This design was run with modified .lib files in place of the original ASAP7 PDK's. Gate delays, capacitances and power were changed (see the excerpt below), so these are not the results of the original ASAP7. The PDK's .lef, .gds and wire RC files are unchanged.

<file path="config.mk">
export PLATFORM = asap7
export DESIGN_NAME = fib_sync_rx_flat
export DESIGN_NICKNAME = d
export VERILOG_FILES = /design/src/rtl/fib_sync_rx_if.sv /design/src/rtl/fib_sync_rx.sv /design/src/flat_wrapper.sv
export SDC_FILE = /design/constraint.sdc
export NUM_CORES = 1
export LEC_CHECK = 0
export BUFFER_PORTS_ARGS = -buffer_cell BUFx2_ASAP7_75t_R
export CORE_MARGIN = 3
export CORE_UTILIZATION = 63
export CORNER = TC
export DETAILED_ROUTE_END_ITERATION = 12
export PLACE_DENSITY = 0.86
export SLEW_MARGIN = 20
export SYNTH_ARGS = -nofsm -noshare
export SYNTH_HDL_FRONTEND = slang
export SYNTH_SLANG_ARGS = --single-unit
export TC_NLDM_LIB_FILES = /design/modified/asap7sc7p5t_AO_RVT_TT_nldm_211120.lib /design/modified/asap7sc7p5t_INVBUF_RVT_TT_nldm_220122.lib /design/modified/asap7sc7p5t_OA_RVT_TT_nldm_211120.lib /design/modified/asap7sc7p5t_SIMPLE_RVT_TT_nldm_211120.lib /design/modified/asap7sc7p5t_SEQ_RVT_TT_nldm_220123.lib
</file>
<file path="constraint.sdc">
# times in ps, capacitances in fF
create_clock -name clk -period 1500 [get_ports clk]
set_input_delay 300 -clock clk [delete_from_list [all_inputs] [get_ports clk]]
set_output_delay 300 -clock clk [all_outputs]
set_load 2 [all_outputs]
</file>
<file path="src/rtl/fib_sync_rx_if.sv">
// fib_sync_rx_if: dual-rail input bundle plus the single-rail valid/ready
// output side of the fib_sync_rx bridge. The receiver uses the slave
// modport; the producer/consumer environment uses the master modport.
interface fib_sync_rx_if #(
  parameter int unsigned WIDTH = 32
);
  logic [WIDTH-1:0][1:0] in;
  logic                  ack_o;
  logic [WIDTH-1:0]      data_o;
  logic                  valid_o;
  logic                  ready_i;
  logic                  proto_err_o;
  logic                  fib_err_o;

  modport slave (
    input  in,
    input  ready_i,
    output ack_o,
    output data_o,
    output valid_o,
    output proto_err_o,
    output fib_err_o
  );

  modport master (
    output in,
    output ready_i,
    input  ack_o,
    input  data_o,
    input  valid_o,
    input  proto_err_o,
    input  fib_err_o
  );
endinterface

</file>
<file path="src/rtl/fib_sync_rx.sv">
// fib_sync_rx: clocked receiver for a delay-insensitive dual-rail channel.
// Synchronizes every rail, detects codeword completion (four-phase "FP" or
// two-phase "TP"), returns the acknowledge from a flop and offers each word
// on a one-entry valid/ready slot.
// Optional Fibonacci sequence checker: define FIB_SYNC_RX_SEQ_CHECK_EN.
module fib_sync_rx #(
  parameter              ENC         = "TP",
  parameter int unsigned WIDTH       = 32,
  parameter int unsigned SYNC_STAGES = 2
) (
  input logic          clk,
  input logic          rst,
  fib_sync_rx_if.slave bus
);

  localparam bit IS_FP = (ENC == "FP");

  typedef enum logic [1:0] {
    ST_IDLE,
    ST_CAPTURE,
    ST_WAIT_SPACER
  } state_t;

  state_t state_q, state_d;

  logic [SYNC_STAGES-1:0][WIDTH-1:0][1:0] sync_q, sync_d;
  logic [WIDTH-1:0][1:0] s;
  logic [WIDTH-1:0][1:0] ref_q, ref_d;
  logic [WIDTH-1:0][1:0] x;
  logic [WIDTH-1:0]      bit_ok;
  logic [WIDTH-1:0]      word;
  logic                  any_illegal;
  logic                  all_complete;
  logic                  spacer;
  logic                  go;

  logic                  ack_q, ack_d;
  logic [WIDTH-1:0]      data_q, data_d;
  logic                  valid_q, valid_d;
  logic                  perr_q, perr_d;

  // Synchronizer chain: stage 0 samples the raw rails.
  always_comb begin
    sync_d    = sync_q;
    sync_d[0] = bus.in;
    for (int unsigned i = 1; i < SYNC_STAGES; i++) begin
      sync_d[i] = sync_q[i-1];
    end
  end

  assign s = sync_q[SYNC_STAGES-1];

  // Per-bit decode against the phase reference (zero in FP).
  always_comb begin
    x           = '0;
    bit_ok      = '0;
    word        = '0;
    any_illegal = 1'b0;
    for (int unsigned i = 0; i < WIDTH; i++) begin
      x[i]      = IS_FP ? s[i] : (s[i] ^ ref_q[i]);
      bit_ok[i] = (x[i] == 2'b01) || (x[i] == 2'b10);
      word[i]   = x[i][1];
      if (x[i] == 2'b11) begin
        any_illegal = 1'b1;
      end
    end
  end

  assign all_complete = &bit_ok;
  assign spacer       = (s == '0);
  assign go           = (state_q == ST_IDLE) && all_complete &&
                        (!valid_q || bus.ready_i);

  // Next-state and output-slot logic. The word is loaded on the edge that
  // enters CAPTURE so data/valid/ack appear SYNC_STAGES+1 edges after the
  // rails settle; CAPTURE itself is a one-cycle hold before the next phase.
  always_comb begin
    state_d = state_q;
    ack_d   = ack_q;
    data_d  = data_q;
    valid_d = valid_q;
    ref_d   = ref_q;
    perr_d  = perr_q | any_illegal;

    if (valid_q && bus.ready_i) begin
      valid_d = 1'b0;
    end

    unique case (state_q)
      ST_IDLE: begin
        if (go) begin
          state_d = ST_CAPTURE;
          data_d  = word;
          valid_d = 1'b1;
          ack_d   = IS_FP ? 1'b1 : ~ack_q;
          if (!IS_FP) begin
            ref_d = s;
          end
        end
      end
      ST_CAPTURE: begin
        state_d = IS_FP ? ST_WAIT_SPACER : ST_IDLE;
      end
      ST_WAIT_SPACER: begin
        if (spacer) begin
          ack_d   = 1'b0;
          state_d = ST_IDLE;
        end
      end
      default: begin
        state_d = ST_IDLE;
      end
    endcase
  end

  // State, slot and handshake registers.
  always_ff @(posedge clk or posedge rst) begin
    if (rst) begin
      state_q <= ST_IDLE;
      sync_q  <= '0;
      ref_q   <= '0;
      ack_q   <= 1'b0;
      data_q  <= '0;
      valid_q <= 1'b0;
      perr_q  <= 1'b0;
    end else begin
      state_q <= state_d;
      sync_q  <= sync_d;
      ref_q   <= ref_d;
      ack_q   <= ack_d;
      data_q  <= data_d;
      valid_q <= valid_d;
      perr_q  <= perr_d;
    end
  end

  assign bus.ack_o       = ack_q;
  assign bus.data_o      = data_q;
  assign bus.valid_o     = valid_q;
  assign bus.proto_err_o = perr_q;

`ifdef FIB_SYNC_RX_SEQ_CHECK_EN
  logic [WIDTH-1:0] p1_q, p1_d;
  logic [WIDTH-1:0] p2_q, p2_d;
  logic [1:0]       cnt_q, cnt_d;
  logic             fib_q, fib_d;
  logic [WIDTH-1:0] sum;

  assign sum = p1_q + p2_q;

  // Compare each capture with the sum of the two previous captures.
  always_comb begin
    p1_d  = p1_q;
    p2_d  = p2_q;
    cnt_d = cnt_q;
    fib_d = 1'b0;
    if (go) begin
      if ((cnt_q == 2'd2) && (word != sum)) begin
        fib_d = 1'b1;
      end
      p2_d = p1_q;
      p1_d = word;
      if (cnt_q != 2'd2) begin
        cnt_d = cnt_q + 2'd1;
      end
    end
  end

  // Sequence checker history registers.
  always_ff @(posedge clk or posedge rst) begin
    if (rst) begin
      p1_q  <= '0;
      p2_q  <= '0;
      cnt_q <= '0;
      fib_q <= 1'b0;
    end else begin
      p1_q  <= p1_d;
      p2_q  <= p2_d;
      cnt_q <= cnt_d;
      fib_q <= fib_d;
    end
  end

  assign bus.fib_err_o = fib_q;
`else
  assign bus.fib_err_o = 1'b0;
`endif

endmodule

</file>
<file path="src/flat_wrapper.sv">
// flat-port wrapper written by rule: the top's interface ports become plain ports
module fib_sync_rx_flat 
#(
  parameter              ENC         = "  ",
  parameter int unsigned WIDTH       = 32,
  parameter int unsigned SYNC_STAGES = 2
)
  (clk, rst, bus_in, bus_ready_i, bus_ack_o, bus_data_o, bus_valid_o, bus_proto_err_o, bus_fib_err_o);
  fib_sync_rx_if #(.WIDTH(WIDTH)) bus_i ();
  input logic clk;
  input logic rst;
  input wire logic [$bits(bus_i.in)-1:0] bus_in;
  input wire logic [$bits(bus_i.ready_i)-1:0] bus_ready_i;
  output wire logic [$bits(bus_i.ack_o)-1:0] bus_ack_o;
  output wire logic [$bits(bus_i.data_o)-1:0] bus_data_o;
  output wire logic [$bits(bus_i.valid_o)-1:0] bus_valid_o;
  output wire logic [$bits(bus_i.proto_err_o)-1:0] bus_proto_err_o;
  output wire logic [$bits(bus_i.fib_err_o)-1:0] bus_fib_err_o;
  assign bus_i.in = bus_in;
  assign bus_i.ready_i = bus_ready_i;
  assign bus_ack_o = bus_i.ack_o;
  assign bus_data_o = bus_i.data_o;
  assign bus_valid_o = bus_i.valid_o;
  assign bus_proto_err_o = bus_i.proto_err_o;
  assign bus_fib_err_o = bus_i.fib_err_o;
  fib_sync_rx #(.ENC(ENC), .WIDTH(WIDTH), .SYNC_STAGES(SYNC_STAGES)) u_core (.clk(clk), .rst(rst), .bus(bus_i));
endmodule
</file>
<file path="asap7_excerpts/config.mk">
# Some lines of asap7/config.mk
# A value set with ?= is a default, which the design's own settings replace.
export DONT_USE_CELLS          = *x1p*_ASAP7* *xp*_ASAP7*
export DONT_USE_CELLS          += SDF* ICG*
export MIN_ROUTING_LAYER       ?= M2
export MIN_CLK_ROUTING_LAYER   ?= M4
export MAX_ROUTING_LAYER       ?= M7
</file>
<file path="asap7_excerpts/tech.lef">
# Some lines of asap7/lef/asap7_tech_1x_201209.lef
LAYER M1
  TYPE ROUTING ;
  DIRECTION VERTICAL ;
  PITCH 0.036 ;
  WIDTH 0.018 ;
END M1
LAYER M2
  TYPE ROUTING ;
  DIRECTION HORIZONTAL ;
  WIDTH 0.018 ;
  PITCH 0.045 0.036 ;
END M2
LAYER M3
  TYPE ROUTING ;
  DIRECTION VERTICAL ;
  PITCH 0.036 ;
  WIDTH 0.018 ;
END M3
LAYER M4
  TYPE ROUTING ;
  DIRECTION HORIZONTAL ;
  PITCH 0.048 ;
  WIDTH 0.024 ;
END M4
LAYER M5
  TYPE ROUTING ;
  DIRECTION VERTICAL ;
  PITCH 0.048 ;
  WIDTH 0.024 ;
END M5
LAYER M6
  TYPE ROUTING ;
  DIRECTION HORIZONTAL ;
  PITCH 0.064 ;
  WIDTH 0.032 ;
END M6
LAYER M7
  TYPE ROUTING ;
  DIRECTION VERTICAL ;
  PITCH 0.064 ;
  WIDTH 0.032 ;
  TYPE ROUTING ;
  DIRECTION VERTICAL ;
END M7
# Some lines of asap7/lef/asap7sc7p5t_28_R_1x_220121a.lef
SITE asap7sc7p5t
  CLASS CORE ;
  SIZE 0.054 BY 0.270 ;
END asap7sc7p5t
</file>
<file path="asap7_excerpts/setRC.tcl">
# Some lines of asap7/setRC.tcl
# Resistance in kohm and capacitance in fF, per um of wire. Final timing uses extracted values instead.
set_layer_rc -layer M2 -resistance 4.62311E-02 -capacitance 1.84542E-01
set_layer_rc -layer M3 -resistance 3.63251E-02 -capacitance 1.53955E-01
set_layer_rc -layer M4 -resistance 2.03083E-02 -capacitance 1.89434E-01
set_layer_rc -layer M5 -resistance 1.93005E-02 -capacitance 1.71593E-01
set_layer_rc -layer M6 -resistance 1.18619E-02 -capacitance 1.76146E-01
set_layer_rc -layer M7 -resistance 1.25311E-02 -capacitance 1.47030E-01
set_wire_rc -signal -resistance 3.23151E-02 -capacitance 1.73323E-01
set_wire_rc -clock -resistance 5.13971E-02 -capacitance 1.44549E-01
</file>
<file path="asap7_excerpts/modified/cells.lib">
/* modified .lib (not the original values) */
/* An excerpt, not the whole library; the values are the modified ones that the flow read. It holds,
   for a selection of cell families, the type with the most total area after synthesis of run 1.
   Some cells of the worst setup path after layout of run 1 are included. Some of that path's arcs
   have their delay table, with only the index points near the path's slews and loads. Of an arc's
   conditions, only those that set its delay on the path are kept. Further tables are examples, with
   their first few index points only. Units and nominal conditions, the same in each file, are given
   once. Everything else is left out. */
/* /design/modified/asap7sc7p5t_AO_RVT_TT_nldm_211120.lib (modified) */
library (asap7sc7p5t_AO_RVT_TT_nldm_211120) {
  delay_model : table_lookup;
  capacitive_load_unit (1,ff);
  leakage_power_unit : "1pW";
  time_unit : "1ps";
  voltage_unit : "1V";
  nom_voltage : 0.7;
  lu_table_template (delay_template_7x7_x1) {
    variable_1 : input_net_transition;
    variable_2 : total_output_net_capacitance;
  }
  power_lut_template (power_template_7x7_x1) {
    variable_1 : input_transition_time;
    variable_2 : total_output_net_capacitance;
  }
  cell (AOI21x1_ASAP7_75t_R) {
    area : 0.11664;
    leakage_power () {
      value : 53.3228;
    }
    pin (Y) {
      direction : output;
      function : "(!A1 * !B) + (!A2 * !B)";
      timing () {
        related_pin : "A2";
        timing_sense : negative_unate;
        timing_type : combinational;
        cell_fall (delay_template_7x7_x1) {
          index_1 ("80, 160, 320");
          index_2 ("0.72, 1.44, 2.88");
          values ( \
            "17.7701, 21.5903, 27.9274", \
            "22.5813, 27.8031, 36.315", \
            "28.3656, 35.4219, 46.8271" \
          );
        }
      }
      internal_power () {
        related_pin : "B";
        when : "(!A1 * !A2)";
        rise_power (power_template_7x7_x1) {
          index_1 ("5, 10, 20");
          index_2 ("0.36, 0.72");
          values ( \
            "0.390632, 0.39671", \
            "0.381784, 0.389344", \
            "0.381381, 0.381287" \
          );
        }
      }
    }
    pin (A1) {
      direction : input;
      capacitance : 0.801014;
    }
    pin (A2) {
      direction : input;
      capacitance : 0.693568;
    }
    pin (B) {
      direction : input;
      capacitance : 0.816746;
    }
  }
}
/* /design/modified/asap7sc7p5t_INVBUF_RVT_TT_nldm_220122.lib (modified) */
library (asap7sc7p5t_INVBUF_RVT_TT_nldm_211120) {
  lu_table_template (delay_template_7x7_x1) {
    variable_1 : input_net_transition;
    variable_2 : total_output_net_capacitance;
  }
  cell (BUFx2_ASAP7_75t_R) {
    area : 0.0729;
    leakage_power () {
      value : 60.0274;
    }
    pin (Y) {
      direction : output;
      function : "A";
    }
    pin (A) {
      direction : input;
      capacitance : 0.406052;
    }
  }
  cell (BUFx3_ASAP7_75t_R) {
    area : 0.08748;
    pin (Y) {
      direction : output;
      function : "A";
      timing () {
        related_pin : "A";
        timing_sense : positive_unate;
        timing_type : combinational;
        cell_rise (delay_template_7x7_x1) {
          index_1 ("80, 160, 320");
          index_2 ("11.52, 23.04, 46.08, 92.16");
          values ( \
            "31.8, 42.1041, 62.5166, 103.405", \
            "38.3821, 48.6508, 69.1353, 110.194", \
            "47.0633, 57.2619, 77.6262, 118.514" \
          );
        }
      }
    }
    pin (A) {
      direction : input;
      capacitance : 0.478488;
    }
  }
  cell (INVx1_ASAP7_75t_R) {
    area : 0.04374;
    leakage_power () {
      value : 20.9751;
    }
    pin (Y) {
      direction : output;
      function : "!A";
      timing () {
        related_pin : "A";
        timing_sense : negative_unate;
        timing_type : combinational;
        cell_rise (delay_template_7x7_x1) {
          index_1 ("5, 10, 20");
          index_2 ("0.72, 1.44");
          values ( \
            "5.31851, 7.57776", \
            "6.69851, 8.94424", \
            "8.92676, 11.7568" \
          );
        }
      }
    }
    pin (A) {
      direction : input;
      capacitance : 0.638526;
    }
  }
}
/* /design/modified/asap7sc7p5t_OA_RVT_TT_nldm_211120.lib (modified) */
library (asap7sc7p5t_OA_RVT_TT_nldm_211120) {
  lu_table_template (delay_template_7x7_x1) {
    variable_1 : input_net_transition;
    variable_2 : total_output_net_capacitance;
  }
  cell (OA21x2_ASAP7_75t_R) {
    area : 0.10206;
    leakage_power () {
      value : 142.258;
    }
    pin (Y) {
      direction : output;
      function : "(A1 * B) + (A2 * B)";
      timing () {
        related_pin : "A2";
        timing_sense : positive_unate;
        timing_type : combinational;
        cell_rise (delay_template_7x7_x1) {
          index_1 ("5, 10");
          index_2 ("1.44, 2.88, 5.76");
          values ( \
            "11.6786, 13.7719, 17.3988", \
            "12.5166, 14.6106, 18.2358" \
          );
        }
      }
    }
    pin (A1) {
      direction : input;
      capacitance : 0.488122;
    }
    pin (A2) {
      direction : input;
      capacitance : 0.514704;
    }
    pin (B) {
      direction : input;
      capacitance : 0.503936;
    }
  }
  cell (OAI21x1_ASAP7_75t_R) {
    area : 0.11664;
    pin (Y) {
      direction : output;
      function : "(!A1 * !A2) + (!B)";
      timing () {
        related_pin : "B";
        timing_sense : negative_unate;
        timing_type : combinational;
        when : "(!A1 * A2)";
        cell_fall (delay_template_7x7_x1) {
          index_1 ("5, 10");
          index_2 ("0.72, 1.44");
          values ( \
            "4.68964, 5.92509", \
            "5.59478, 6.77302" \
          );
        }
      }
    }
    pin (A1) {
      direction : input;
      capacitance : 0.978912;
    }
    pin (A2) {
      direction : input;
      capacitance : 0.838197;
    }
    pin (B) {
      direction : input;
      capacitance : 1.10061;
    }
  }
}
/* /design/modified/asap7sc7p5t_SIMPLE_RVT_TT_nldm_211120.lib (modified) */
library (asap7sc7p5t_SIMPLE_RVT_TT_nldm_211120) {
  lu_table_template (delay_template_7x7_x1) {
    variable_1 : input_net_transition;
    variable_2 : total_output_net_capacitance;
  }
  power_lut_template (power_template_7x7_x1) {
    variable_1 : input_transition_time;
    variable_2 : total_output_net_capacitance;
  }
  cell (AND2x2_ASAP7_75t_R) {
    area : 0.08748;
    leakage_power () {
      value : 88.3737;
    }
    pin (Y) {
      direction : output;
      function : "(A * B)";
      timing () {
        related_pin : "A";
        timing_sense : positive_unate;
        timing_type : combinational;
        cell_rise (delay_template_7x7_x1) {
          index_1 ("5, 10");
          index_2 ("1.44, 2.88");
          values ( \
            "11.9692, 14.1763", \
            "12.7153, 14.9157" \
          );
        }
      }
    }
    pin (A) {
      direction : input;
      capacitance : 0.473659;
    }
    pin (B) {
      direction : input;
      capacitance : 0.515796;
    }
  }
  cell (NAND2x1_ASAP7_75t_R) {
    area : 0.08748;
    leakage_power () {
      value : 41.9683;
    }
    pin (Y) {
      direction : output;
      function : "(!A) + (!B)";
      timing () {
        related_pin : "A";
        timing_sense : negative_unate;
        timing_type : combinational;
        cell_rise (delay_template_7x7_x1) {
          index_1 ("5, 10");
          index_2 ("0.72, 1.44");
          values ( \
            "6.64134, 8.53843", \
            "7.7392, 9.69856" \
          );
        }
      }
    }
    pin (A) {
      direction : input;
      capacitance : 0.742637;
    }
    pin (B) {
      direction : input;
      capacitance : 0.742748;
    }
  }
  cell (NOR2x1_ASAP7_75t_R) {
    area : 0.08748;
    leakage_power () {
      value : 70.574;
    }
    pin (Y) {
      direction : output;
      function : "(!A * !B)";
    }
    pin (A) {
      direction : input;
      capacitance : 0.991346;
    }
    pin (B) {
      direction : input;
      capacitance : 1.00701;
    }
  }
  cell (NOR3x1_ASAP7_75t_R) {
    area : 0.16038;
    pin (Y) {
      direction : output;
      function : "(!A * !B * !C)";
      timing () {
        related_pin : "A";
        timing_sense : negative_unate;
        timing_type : combinational;
        cell_rise (delay_template_7x7_x1) {
          index_1 ("20, 40, 80");
          index_2 ("11.52, 23.04");
          values ( \
            "57.5314, 103.631", \
            "63.8637, 109.888", \
            "76.4824, 122.8" \
          );
        }
      }
    }
    pin (A) {
      direction : input;
      capacitance : 1.30268;
    }
    pin (B) {
      direction : input;
      capacitance : 1.26543;
    }
    pin (C) {
      direction : input;
      capacitance : 1.22285;
    }
  }
  cell (OR4x1_ASAP7_75t_R) {
    area : 0.10206;
    leakage_power () {
      value : 60.4023;
    }
    pin (Y) {
      direction : output;
      function : "(A) + (B) + (C) + (D)";
    }
    pin (A) {
      direction : input;
      capacitance : 0.596175;
    }
    pin (B) {
      direction : input;
      capacitance : 0.551855;
    }
    pin (C) {
      direction : input;
      capacitance : 0.547777;
    }
    pin (D) {
      direction : input;
      capacitance : 0.567232;
    }
  }
  cell (OR5x1_ASAP7_75t_R) {
    area : 0.11664;
    pin (Y) {
      direction : output;
      function : "(A) + (B) + (C) + (D) + (E)";
      timing () {
        related_pin : "D";
        timing_sense : positive_unate;
        timing_type : combinational;
        cell_fall (delay_template_7x7_x1) {
          index_1 ("5, 10, 20");
          index_2 ("1.44, 2.88");
          values ( \
            "42.3219, 48.586", \
            "43.3179, 49.5562", \
            "45.0404, 51.3003" \
          );
        }
      }
    }
    pin (A) {
      direction : input;
      capacitance : 0.516661;
    }
    pin (B) {
      direction : input;
      capacitance : 0.469667;
    }
    pin (C) {
      direction : input;
      capacitance : 0.468006;
    }
    pin (D) {
      direction : input;
      capacitance : 0.468636;
    }
    pin (E) {
      direction : input;
      capacitance : 0.505944;
    }
  }
  cell (TIEHIx1_ASAP7_75t_R) {
    area : 0.04374;
    leakage_power () {
      value : 0.455953;
    }
    pin (H) {
      direction : output;
      function : "1";
    }
  }
  cell (XOR2x2_ASAP7_75t_R) {
    area : 0.16038;
    leakage_power () {
      value : 167.506;
    }
    pin (Y) {
      direction : output;
      function : "(A * !B) + (!A * B)";
      timing () {
        related_pin : "A";
        timing_sense : positive_unate;
        timing_type : combinational;
        when : "!B";
        cell_rise (delay_template_7x7_x1) {
          index_1 ("5, 10, 20");
          index_2 ("1.44, 2.88");
          values ( \
            "12.3186, 14.4077", \
            "12.9637, 15.0514", \
            "14.1598, 16.2378" \
          );
        }
      }
      internal_power () {
        related_pin : "B";
        when : "!A";
        rise_power (power_template_7x7_x1) {
          index_1 ("5, 10");
          index_2 ("1.44, 2.88, 5.76");
          values ( \
            "0.211923, 0.218551, 0.227023", \
            "0.208924, 0.215917, 0.224507" \
          );
        }
      }
    }
    pin (A) {
      direction : input;
      capacitance : 0.764295;
    }
    pin (B) {
      direction : input;
      capacitance : 0.806786;
    }
  }
}
/* /design/modified/asap7sc7p5t_SEQ_RVT_TT_nldm_220123.lib (modified) */
library (asap7sc7p5t_SEQ_RVT_TT_nldm_220123) {
  lu_table_template (delay_template_7x7) {
    variable_1 : input_net_transition;
    variable_2 : total_output_net_capacitance;
  }
  power_lut_template (passive_power_template_7x1) {
    variable_1 : input_transition_time;
  }
  cell (DFFASRHQNx1_ASAP7_75t_R) {
    area : 0.37908;
    leakage_power () {
      value : 138.506;
    }
    pin (QN) {
      direction : output;
      function : "IQN";
      timing () {
        related_pin : "CLK";
        timing_sense : non_unate;
        timing_type : rising_edge;
        cell_rise (delay_template_7x7) {
          index_1 ("5, 10, 20");
          index_2 ("0.72, 1.44");
          values ( \
            "40.0031, 44.0486", \
            "41.3483, 45.3926", \
            "43.9656, 48.0233" \
          );
        }
      }
    }
    pin (CLK) {
      direction : input;
      capacitance : 0.425867;
      internal_power () {
        when : "(!D * !RESETN * !SETN * !QN)";
        rise_power (passive_power_template_7x1) {
          index_1 ("5, 10, 20");
          values ( \
            "0.392511, 0.388239, 0.381065" \
          );
        }
      }
    }
    pin (D) {
      direction : input;
      capacitance : 0.516745;
    }
    pin (RESETN) {
      direction : input;
      capacitance : 0.680607;
    }
    pin (SETN) {
      direction : input;
      capacitance : 0.993094;
    }
    ff (IQN,IQNN) {
      clear : "!SETN";
      clocked_on : "CLK";
      next_state : "!D";
      preset : "!RESETN";
    }
  }
}
</file>
The following results are with the modified .lib, not the original.
**Yosys cells after proc, flatten, opt, wreduce, memory -nomap -nowiden**

Cells that the tools add are included.

- Equal/unequal tests: 99
- Reductions and logical operators: 44
- Muxes and demuxes: 41
- Bitwise operators: 34

Operators by type and width:

| cell | number |
|---|---|
| 2-bit equality test (second input constant) | 65 |
| 2-bit by 1-bit equality test with 1-bit output (second input constant) | 32 |
| 64-bit logical NOT | 1 |
| 2-bit XOR | 32 |
| 1-bit 2-to-1 mux | 37 |
| 1-bit logical OR | 33 |
| 32-bit AND reduction | 1 |
| 2-bit 2-to-1 mux | 2 |
| 2-bit by 1-bit inequality test with 1-bit output (second input constant) | 2 |
| 2-bit case mux with 2 select lines | 1 |
| 2-bit AND reduction | 2 |
| 1-bit logical AND | 3 |
| 3-bit AND reduction | 1 |
| 2-bit logical NOT | 1 |
| 1-bit case mux with 2 select lines | 1 |
| 2-bit nonzero test | 1 |
| 1-bit logical NOT | 1 |
| 1-bit inverter | 1 |
| 1-bit OR | 1 |

- Output and inout port bits: 36
- Word-level logic and storage cells: 319
- Flip-flop bits (word level): 229
- Input bits: 67

**Logic depth before layout (Yosys ltp)**

Gate-level depths: netlist of run 1.

- Depth after elaboration: 35
- Gate-level depth with buffers: 10
- Gate-level depth less buffers: 7

**Least setup slack after synthesis of run 1**

Ideal clock, no wire load.

- Kind: input to register
- Start: in bus_ready_i
- End: reg u_core.data_q[0], in the netlist u_core.bus.data_o[0]
- Stages: 9
- Arrival: 453.9 ps
- Setup slack: 1032.0 ps
- Path buffers: 3
- Library setup time: 14.1 ps
- Required time: 1485.9 ps
- Path through: OA21x2 OAI21x1 OR5x1 OR4x1 BUFx3 BUFx3 BUFx4f NAND2x1 OA21x2

- Longest elaborated chain between the ends: 3

RTL lines:

| what | line | text |
|---|---|---|
| start: declaration | flat_wrapper.sv:13 | `input wire logic [$bits(bus_i.ready_i)-1:0] bus_ready_i;` |
| 1-bit logical OR | fib_sync_rx.sv:72 | `(!valid_q \|\| bus.ready_i);` |
| 1-bit logical AND | fib_sync_rx.sv:71 | `assign go = (state_q == ST_IDLE) && all_complete &&` |
| 2-bit AND reduction (no source line) | n/a |  |
| end signal: assignment | fib_sync_rx.sv:131 | `data_q <= data_d;` |
| end: declaration | fib_sync_rx.sv:38 | `logic [WIDTH-1:0] data_q, data_d;` |

Every way passes these cells.
A chain may end at the register's enable or synchronous reset.

**Final worst setup path of run 1**

- Start: in bus_ready_i
- End: reg u_core.ref_q[7] (netlist bit)

- Longest elaborated chain between the ends: 3

RTL lines:

| what | line | text |
|---|---|---|
| 1-bit logical OR | fib_sync_rx.sv:72 |  |
| 1-bit logical AND | fib_sync_rx.sv:71 |  |
| 2-bit AND reduction (no source line) | n/a |  |
| end signal: assignment | fib_sync_rx.sv:129 | `ref_q <= ref_d;` |
| end: declaration | fib_sync_rx.sv:28 | `logic [WIDTH-1:0][1:0] ref_q, ref_d;` |

Every way passes these cells.

**Use of the excerpt's cells after synthesis of run 1**

Cells by type:

| cell | number | area (um^2) |
|---|---|---|
| DFFASRHQNx1 | 228 | 86.430 |
| XOR2x2 | 60 | 9.623 |
| AOI21x1 | 66 | 7.698 |
| AND2x2 | 67 | 5.861 |
| INVx1 | 101 | 4.418 |
| OA21x2 | 31 | 3.164 |
| NAND2x1 | 29 | 2.537 |
| BUFx2 | 13 | 0.948 |
| OR4x1 | 7 | 0.714 |
| BUFx3 | 8 | 0.700 |
| OAI21x1 | 3 | 0.350 |
| OR5x1 | 2 | 0.233 |
| NOR2x1 | 2 | 0.175 |
| NOR3x1 | 1 | 0.160 |
| TIEHIx1 | 1 | 0.044 |
| types not in the excerpt (11) | 40 | 5.453 |
| total | 659 | 128.508 |

**Cell delays on the worst setup path of the routed design of run 1**

Loads are pin plus wire capacitance. Wire resistance can move a delay away from a plain table lookup.

- Kind: input to register
- Arrival at the input port: 300.0 ps

Arcs:

| cell | timing arc | transitions | wire delay to the input (ps) | input transition (ps) | load (fF) | arc delay (ps) |
|---|---|---|---|---|---|---|
| BUFx2 | A->Y | rise->rise | 0.2 | 0.5 | 1.56 | 10.6 |
| OA21x2 | A2->Y | rise->rise | 0.1 | 7.5 | 1.19 | 11.7 |
| OAI21x1 | B->Y | rise->fall | 0.1 | 6.5 | 0.68 | 4.9 |
| OR5x1 | D->Y | fall->fall | 0.1 | 5.5 | 2.14 | 45.4 |
| NOR3x1 | A->Y | fall->rise | 0.2 | 23.4 | 20.57 | 91.6 |
| BUFx3 | A->Y | rise->rise | 2.4 | 199.8 | 39.45 | 48.8 |
| AOI21x1 | A2->Y | rise->fall | 31.8 | 129.7 | 0.93 | 22.1 |

- Arrival: 569.9 ps
- Required time: 1552.3 ps
- Setup slack: 982.4 ps

The following results are with the modified .lib, not the original.
==> results of run 1 <==
-- synth_stat cells (all sizes together) --
cell / number / share of area
AO21: 1 / 0.00068
XOR2: 60 / 0.075
AO221: 3 / 0.0034
TIELO: 1 / 0.00034
NAND2: 29 / 0.020
OR3: 1 / 0.00068
OAI22: 14 / 0.016
DFFASRHQN: 228 / 0.67
OR4: 7 / 0.0056
OA21: 31 / 0.025
BUF: 22 / 0.014
AND2: 67 / 0.046
AO22: 10 / 0.010
OAI21: 3 / 0.0027
NOR3: 1 / 0.0012
TIEHI: 1 / 0.00034
AO222: 1 / 0.0014
XNOR2: 6 / 0.0076
OR5: 2 / 0.0018
OR2: 2 / 0.0014
INV: 101 / 0.034
AOI21: 66 / 0.060
NOR2: 2 / 0.0014
-- flip-flops by register name (all words and copies together) (netlist names) --
| register | cells |
|---|---|
| u_core.bus.proto_err_o | 1 |
| u_core.sync_d | 64 |
| u_core.bus.data_o | 32 |
| u_core.s | 64 |
| u_core.bus.ack_o | 1 |
| u_core.bus.valid_o | 1 |
| u_core.ref_q | 64 |
| u_core.state_q | 1 |
-- worst paths after layout --
path	to	start	slack, ps
max in group asynchronous	u_core.ref_q[0]$_DFFE_PP0P_	rst	1101
min in group asynchronous	u_core.sync_d[119]$_DFF_PP0_	rst	251
min reg2reg	u_core.s[28]$_DFF_PP0_	u_core.sync_d[92]$_DFF_PP0_	33
max	u_core.ref_q[7]$_DFFE_PP0P_	bus_ready_i	982
min	u_core.s[28]$_DFF_PP0_	u_core.sync_d[92]$_DFF_PP0_	33
max reg2reg	u_core.ref_q[7]$_DFFE_PP0P_	u_core.s[23]$_DFF_PP0_	1107
-- kinds of logic after synthesis --
kind of cell    synth area share
xor+xnor                  0.0825
buf+inv                   0.0481
other cells             0.000681
flops                      0.673
compound gates             0.119
simple gates              0.0774
-- final cells by class --
cell class	count	area share
timing repair buffer	107	0.0534
clock buffer	52	0.0514
multi-input combinational	306	0.229
sequential	228	0.552
inverter	101	0.0285
clock inverter	5	0.00224
tie	229	0.0640
tap	104	0.0194
-- where the power goes --
part / switching [W] / internal, W
Clock: 0.0000591 / 0.000137
Combinational: 0.0000119 / 0.00000927
Sequential: 0.00000294 / 0.000224
Total: 0.0000739 / 0.000370
-- per-stage QoR --
| step | worst slack, ps | hold slack (ps) | cell area (um2) |
|---|---|---|---|
| floorplan | 754 | 35.4 | 138 |
| detailed placement | 936 | 35.6 | 147 |
| finish | 982 | 33.3 | 157 |
| global placement | 938 | 35.4 | 147 |
| global route | 984 | 34.1 | 157 |
| CTS | 996 | 31.9 | 156 |
-- per-layer routing --
layer  up-vias  track usage  share of wire  wire length [um]
M3         516        0.131           0.49              1090
M4          86       0.0327           0.15               340
M6           0            0              0                 0
M1        2518            -              -                 -
M7           -            0              0                 0
M5           0       0.0251          0.061               136
M2        3879        0.134           0.30               672
==> impl_metrics.ini, run 1 <==
[floorplanning]
die-area_um2 = 411
start_util = 0.642
io_pins = 103
fp.dieH_um = 20.3
die_x_um = 20.3
rows = 52
core_area_um2 = 200

[timing]
worst_slew_pin_slew_ps = 201
fin_crit_sh = 0.345
setup_tns_ps = 0
drv_slew = 0
clock_skew_ps = 5.76
fmax_mhz = 1930
period_needed_ps = 518
rsz0062_at_grt = no
relSlewSlack = 0.373
final-setup-viol-count = 0
report.final.hold_viol_count = 0

[synth]
synth.distinct_cells = 26
syn_inst = 659
synth-seq-cells = 228
yosysWarnings = 1
syn_area_um2 = 129
avgSynthCellArea_um2 = 0.195
ys_seq_area_frac = 0.673

[worst_setup_path]
slowest_delay_ps = 92
critPathBufInv = 2
path_delay_family = simple AND/OR/NAND/NOR gates
worst-path-max-fanout = 45
endpoint_kind = flop
path_depth = 7
crit_chain = BUFx2, OA21x2, OAI21x1, OR5x1, NOR3x1, BUFx3, AOI21x1
critPathSlowestCell = NOR3x1
crit_required_ps = 1552
crit_arrival_ps = 570
start_kind = input port
reg2reg_depth = 8
timing_worst_setup_path_type = in -> reg

[finish]
fill_cells = 823
fin_nets = 1071
drive_gt1_frac = 0.322
fin_util = 0.782
fin_cells = 1132
final_cell_mix = 228 x DFFASRHQNx1, 228 x TIEHIx1, 101 x BUFx2, 100 x INVx1, 67 x AND2x2
syn_to_final_growth_pct = 21.8
regArea_um2 = 86.4
diodes = 0
multi_input_area_um2 = 35.8

[clocking]
clk_latency_ps = 62
cts-resized-gates = 0
cts_num_sinks = 228
holdBufCountCts = 0
cts_buffers = 31
cts_tree = built
cts_buffer_depth = 3
clk_pin_slew_ps = 9
cts_setup_buffers = 0
root_buffer = BUFx4
cts_max_level = 1

[route]
wl_per_cell_um = 1.98
ant_nets = 0
finalWirelength_mm = 2.24
drc = 0
dr.pass1.iters = 3
dr.first_iter.drc_count = 238
dr_total_vias = 6999
via_per_inst = 6.18

[global_route]
grt_max_degree = 143
grt_first_pass_wirelength_mm = 3.52
grt_pass1_vias = 6691
grt_use_total = 0.0656
grt.overflow.total = 0

[placement]
portBuffers = 101
place.gp.congestion = 0.542
dp_hpwl_mm = 1.62
placed_cells = 1073

[job]
cap_violations = 0

[power_and_ir_drop]
vdd_drop_max_mv = 0.988
leakagePower_nw = 56.4
power_w = 0.000444
power_density_nw_per_um2 = 2840

[worst_hold_path]
hold_depth = 1
hp-class = reg -> reg

[run_status]
status = complete, no violations
Note: power is estimated with default switching activity, not from simulation.
==> run 2, diff against run 1 <==
CORE_UTILIZATION = 53   (was 63)
PLACE_DENSITY = 0.77   (was 0.86)
clock period = 460 ps   (was 1500 ps; I/O delays follow)
The following results are with the modified .lib, not the original.
==> run 2 against run 1 <==
Net effect:
- largest power group unchanged
- sequential cell count is the same
- clock skew shrank 0.55 ps
- count of clock-buffer cells in the layout shrank 7
==> impl_metrics.ini, run 2 (synthesized netlist as in run 1, its figures left out) <==
[worst_setup_path]
r2r-start = u_core.s[25]$_DFF_PP0_
worst-path-max-fanout = 69
rrSetupSlack_ps = 131
reg2reg_depth = 8
endpoint_kind = flop
start_kind = flop
crit_arrival_ps = 369
crit_required_ps = 500
worstReg2RegEnd = u_core.ref_q[21]$_DFFE_PP0P_
startpoint = u_core.s[25]$_DFF_PP0_
timing_worst_setup_path_type = reg -> reg

[timing]
rsz0062_at_grt = no
clock_skew_ps = 5.21
report.final.hold_viol_count = 0
fin_crit_sh = 0.716
holdWs_ps = 31.5
worst_slew_pin_slew_ps = 248
drv_slew = 0
fmax_mhz = 3040
final-setup-viol-count = 0
setup_tns_ps = 0
period_needed_ps = 329
relSlewSlack = 0.225

[placement]
portBuffers = 101
dp_hpwl_mm = 1.67
dpl_cell_area_um2 = 148
place.gp.congestion = 0.525

[power_and_ir_drop]
power_w = 0.00135
vdd_drop_max_mv = 3.68
leakagePower_nw = 55.1
power_density_nw_per_um2 = 8710

[clocking]
clk_pin_slew_ps = 9
cts_setup_buffers = 0
cts-resized-gates = 0
cts_num_sinks = 228
root_buffer = BUFx4
cts_max_level = 1
cts_buffer_depth = 3
clk_latency_ps = 61
cts_tree = built
cts_buffers = 30
holdBufCountCts = 0

[global_route]
grt_max_degree = 94
grt_pass1_vias = 6455
grt.overflow.total = 0
grt_use_total = 0.0569
grt_first_pass_wirelength_mm = 3.40

[job]
cap_violations = 0

[floorplanning]
fp.dieH_um = 21.6
io_pins = 103
core_area_um2 = 234
rows = 56
die_x_um = 21.6
die-area_um2 = 465
start_util = 0.548

[route]
dr.pass1.iters = 4
ant_nets = 0
drc = 0
dr_total_vias = 6862
wl_per_cell_um = 1.97
via_per_inst = 6.08
dr.first_iter.drc_count = 212
finalWirelength_mm = 2.22

[worst_hold_path]
hold_depth = 1
worstHoldEndpoint = u_core.sync_d[68]$_DFF_PP0_
hp-class = in -> reg
min_from = bus_in[4]

[finish]
fin_util = 0.660
drive_gt1_frac = 0.315
fill_cells = 1171
design_area_um2 = 155
fin_nets = 1071
final_cell_mix = 228 x DFFASRHQNx1, 228 x TIEHIx1, 101 x BUFx2, 100 x INVx1, 67 x AND2x2
diodes = 0
syn_to_final_growth_pct = 20.4

[run_status]
status = complete, no violations
[run 2: cell types whose count changed in the layout (fill, tap and decap cells not counted), sizes merged]
cell / before / now
BUF: 159 / 153
INV: 106 / 101
[run 2: worst max path at each step]
stage                              endpoint  slack, ps  cells past startpoint
3_5_place_dp    u_core.ref_q[9]$_DFFE_PP0P_        139                      8
5_1_grt        u_core.ref_q[15]$_DFFE_PP0P_        129                      8
3_3_place_gp    u_core.ref_q[5]$_DFFE_PP0P_        144                      8
4_1_cts        u_core.ref_q[17]$_DFFE_PP0P_        139                      8
6_report       u_core.ref_q[21]$_DFFE_PP0P_        131                      8
2_1_floorplan  u_core.bus.ack_o$_DFFE_PP0P_        151                      1
[run 2: area by class of cell]
cell class | count | area [um2] | area share
timing repair buffer | 108 | 8.09 | 0.0523
clock buffer | 45 | 6.68 | 0.0432
sequential | 228 | 86.4 | 0.559
inverter | 101 | 4.46 | 0.0288
tie | 229 | 10.0 | 0.0647
tap | 112 | 3.27 | 0.0211
multi-input combinational | 306 | 35.8 | 0.231
[run 2: per-stage QoR]
stage / setup slack, ps / instances
6_report: 131 / 1129
3_5_place_dp: 139 / 1084
5_1_grt: 129 / 1129
4_1_cts: 139 / 1129
2_1_floorplan: 151 / 886
3_3_place_gp: 144 / 1084
[run 2: critical path: stages, from the launching register on]
cell	delay [ps]
DFFASRHQNx1	48
XOR2x2	19
AO222x2	41
AO221x1	35
OR4x1	36
OR4x1	36
BUFx3	43
AND2x2	26
AOI21x1	11
[run 2: power breakdown]
group | switching, W | leakage [nW] | internal (W)
clock network | 0.000172 | 3.87 | 0.000369
logic | 0.0000383 | 30.3 | 0.0000290
registers | 0.00000914 | 20.9 | 0.000730
total | 0.000220 | 55.1 | 0.00113
[run 2: metal layers]
layer / vias to the layer above / wire length [um] / track usage
M1: 2507 / - / -
M2: 3869 / 728 / 0.121
M3: 398 / 1040 / 0.108
M4: 88 / 319 / 0.0300
M5: 0 / 137 / 0.0223
M6: 0 / 0 / 0
M7: - / 0 / 0
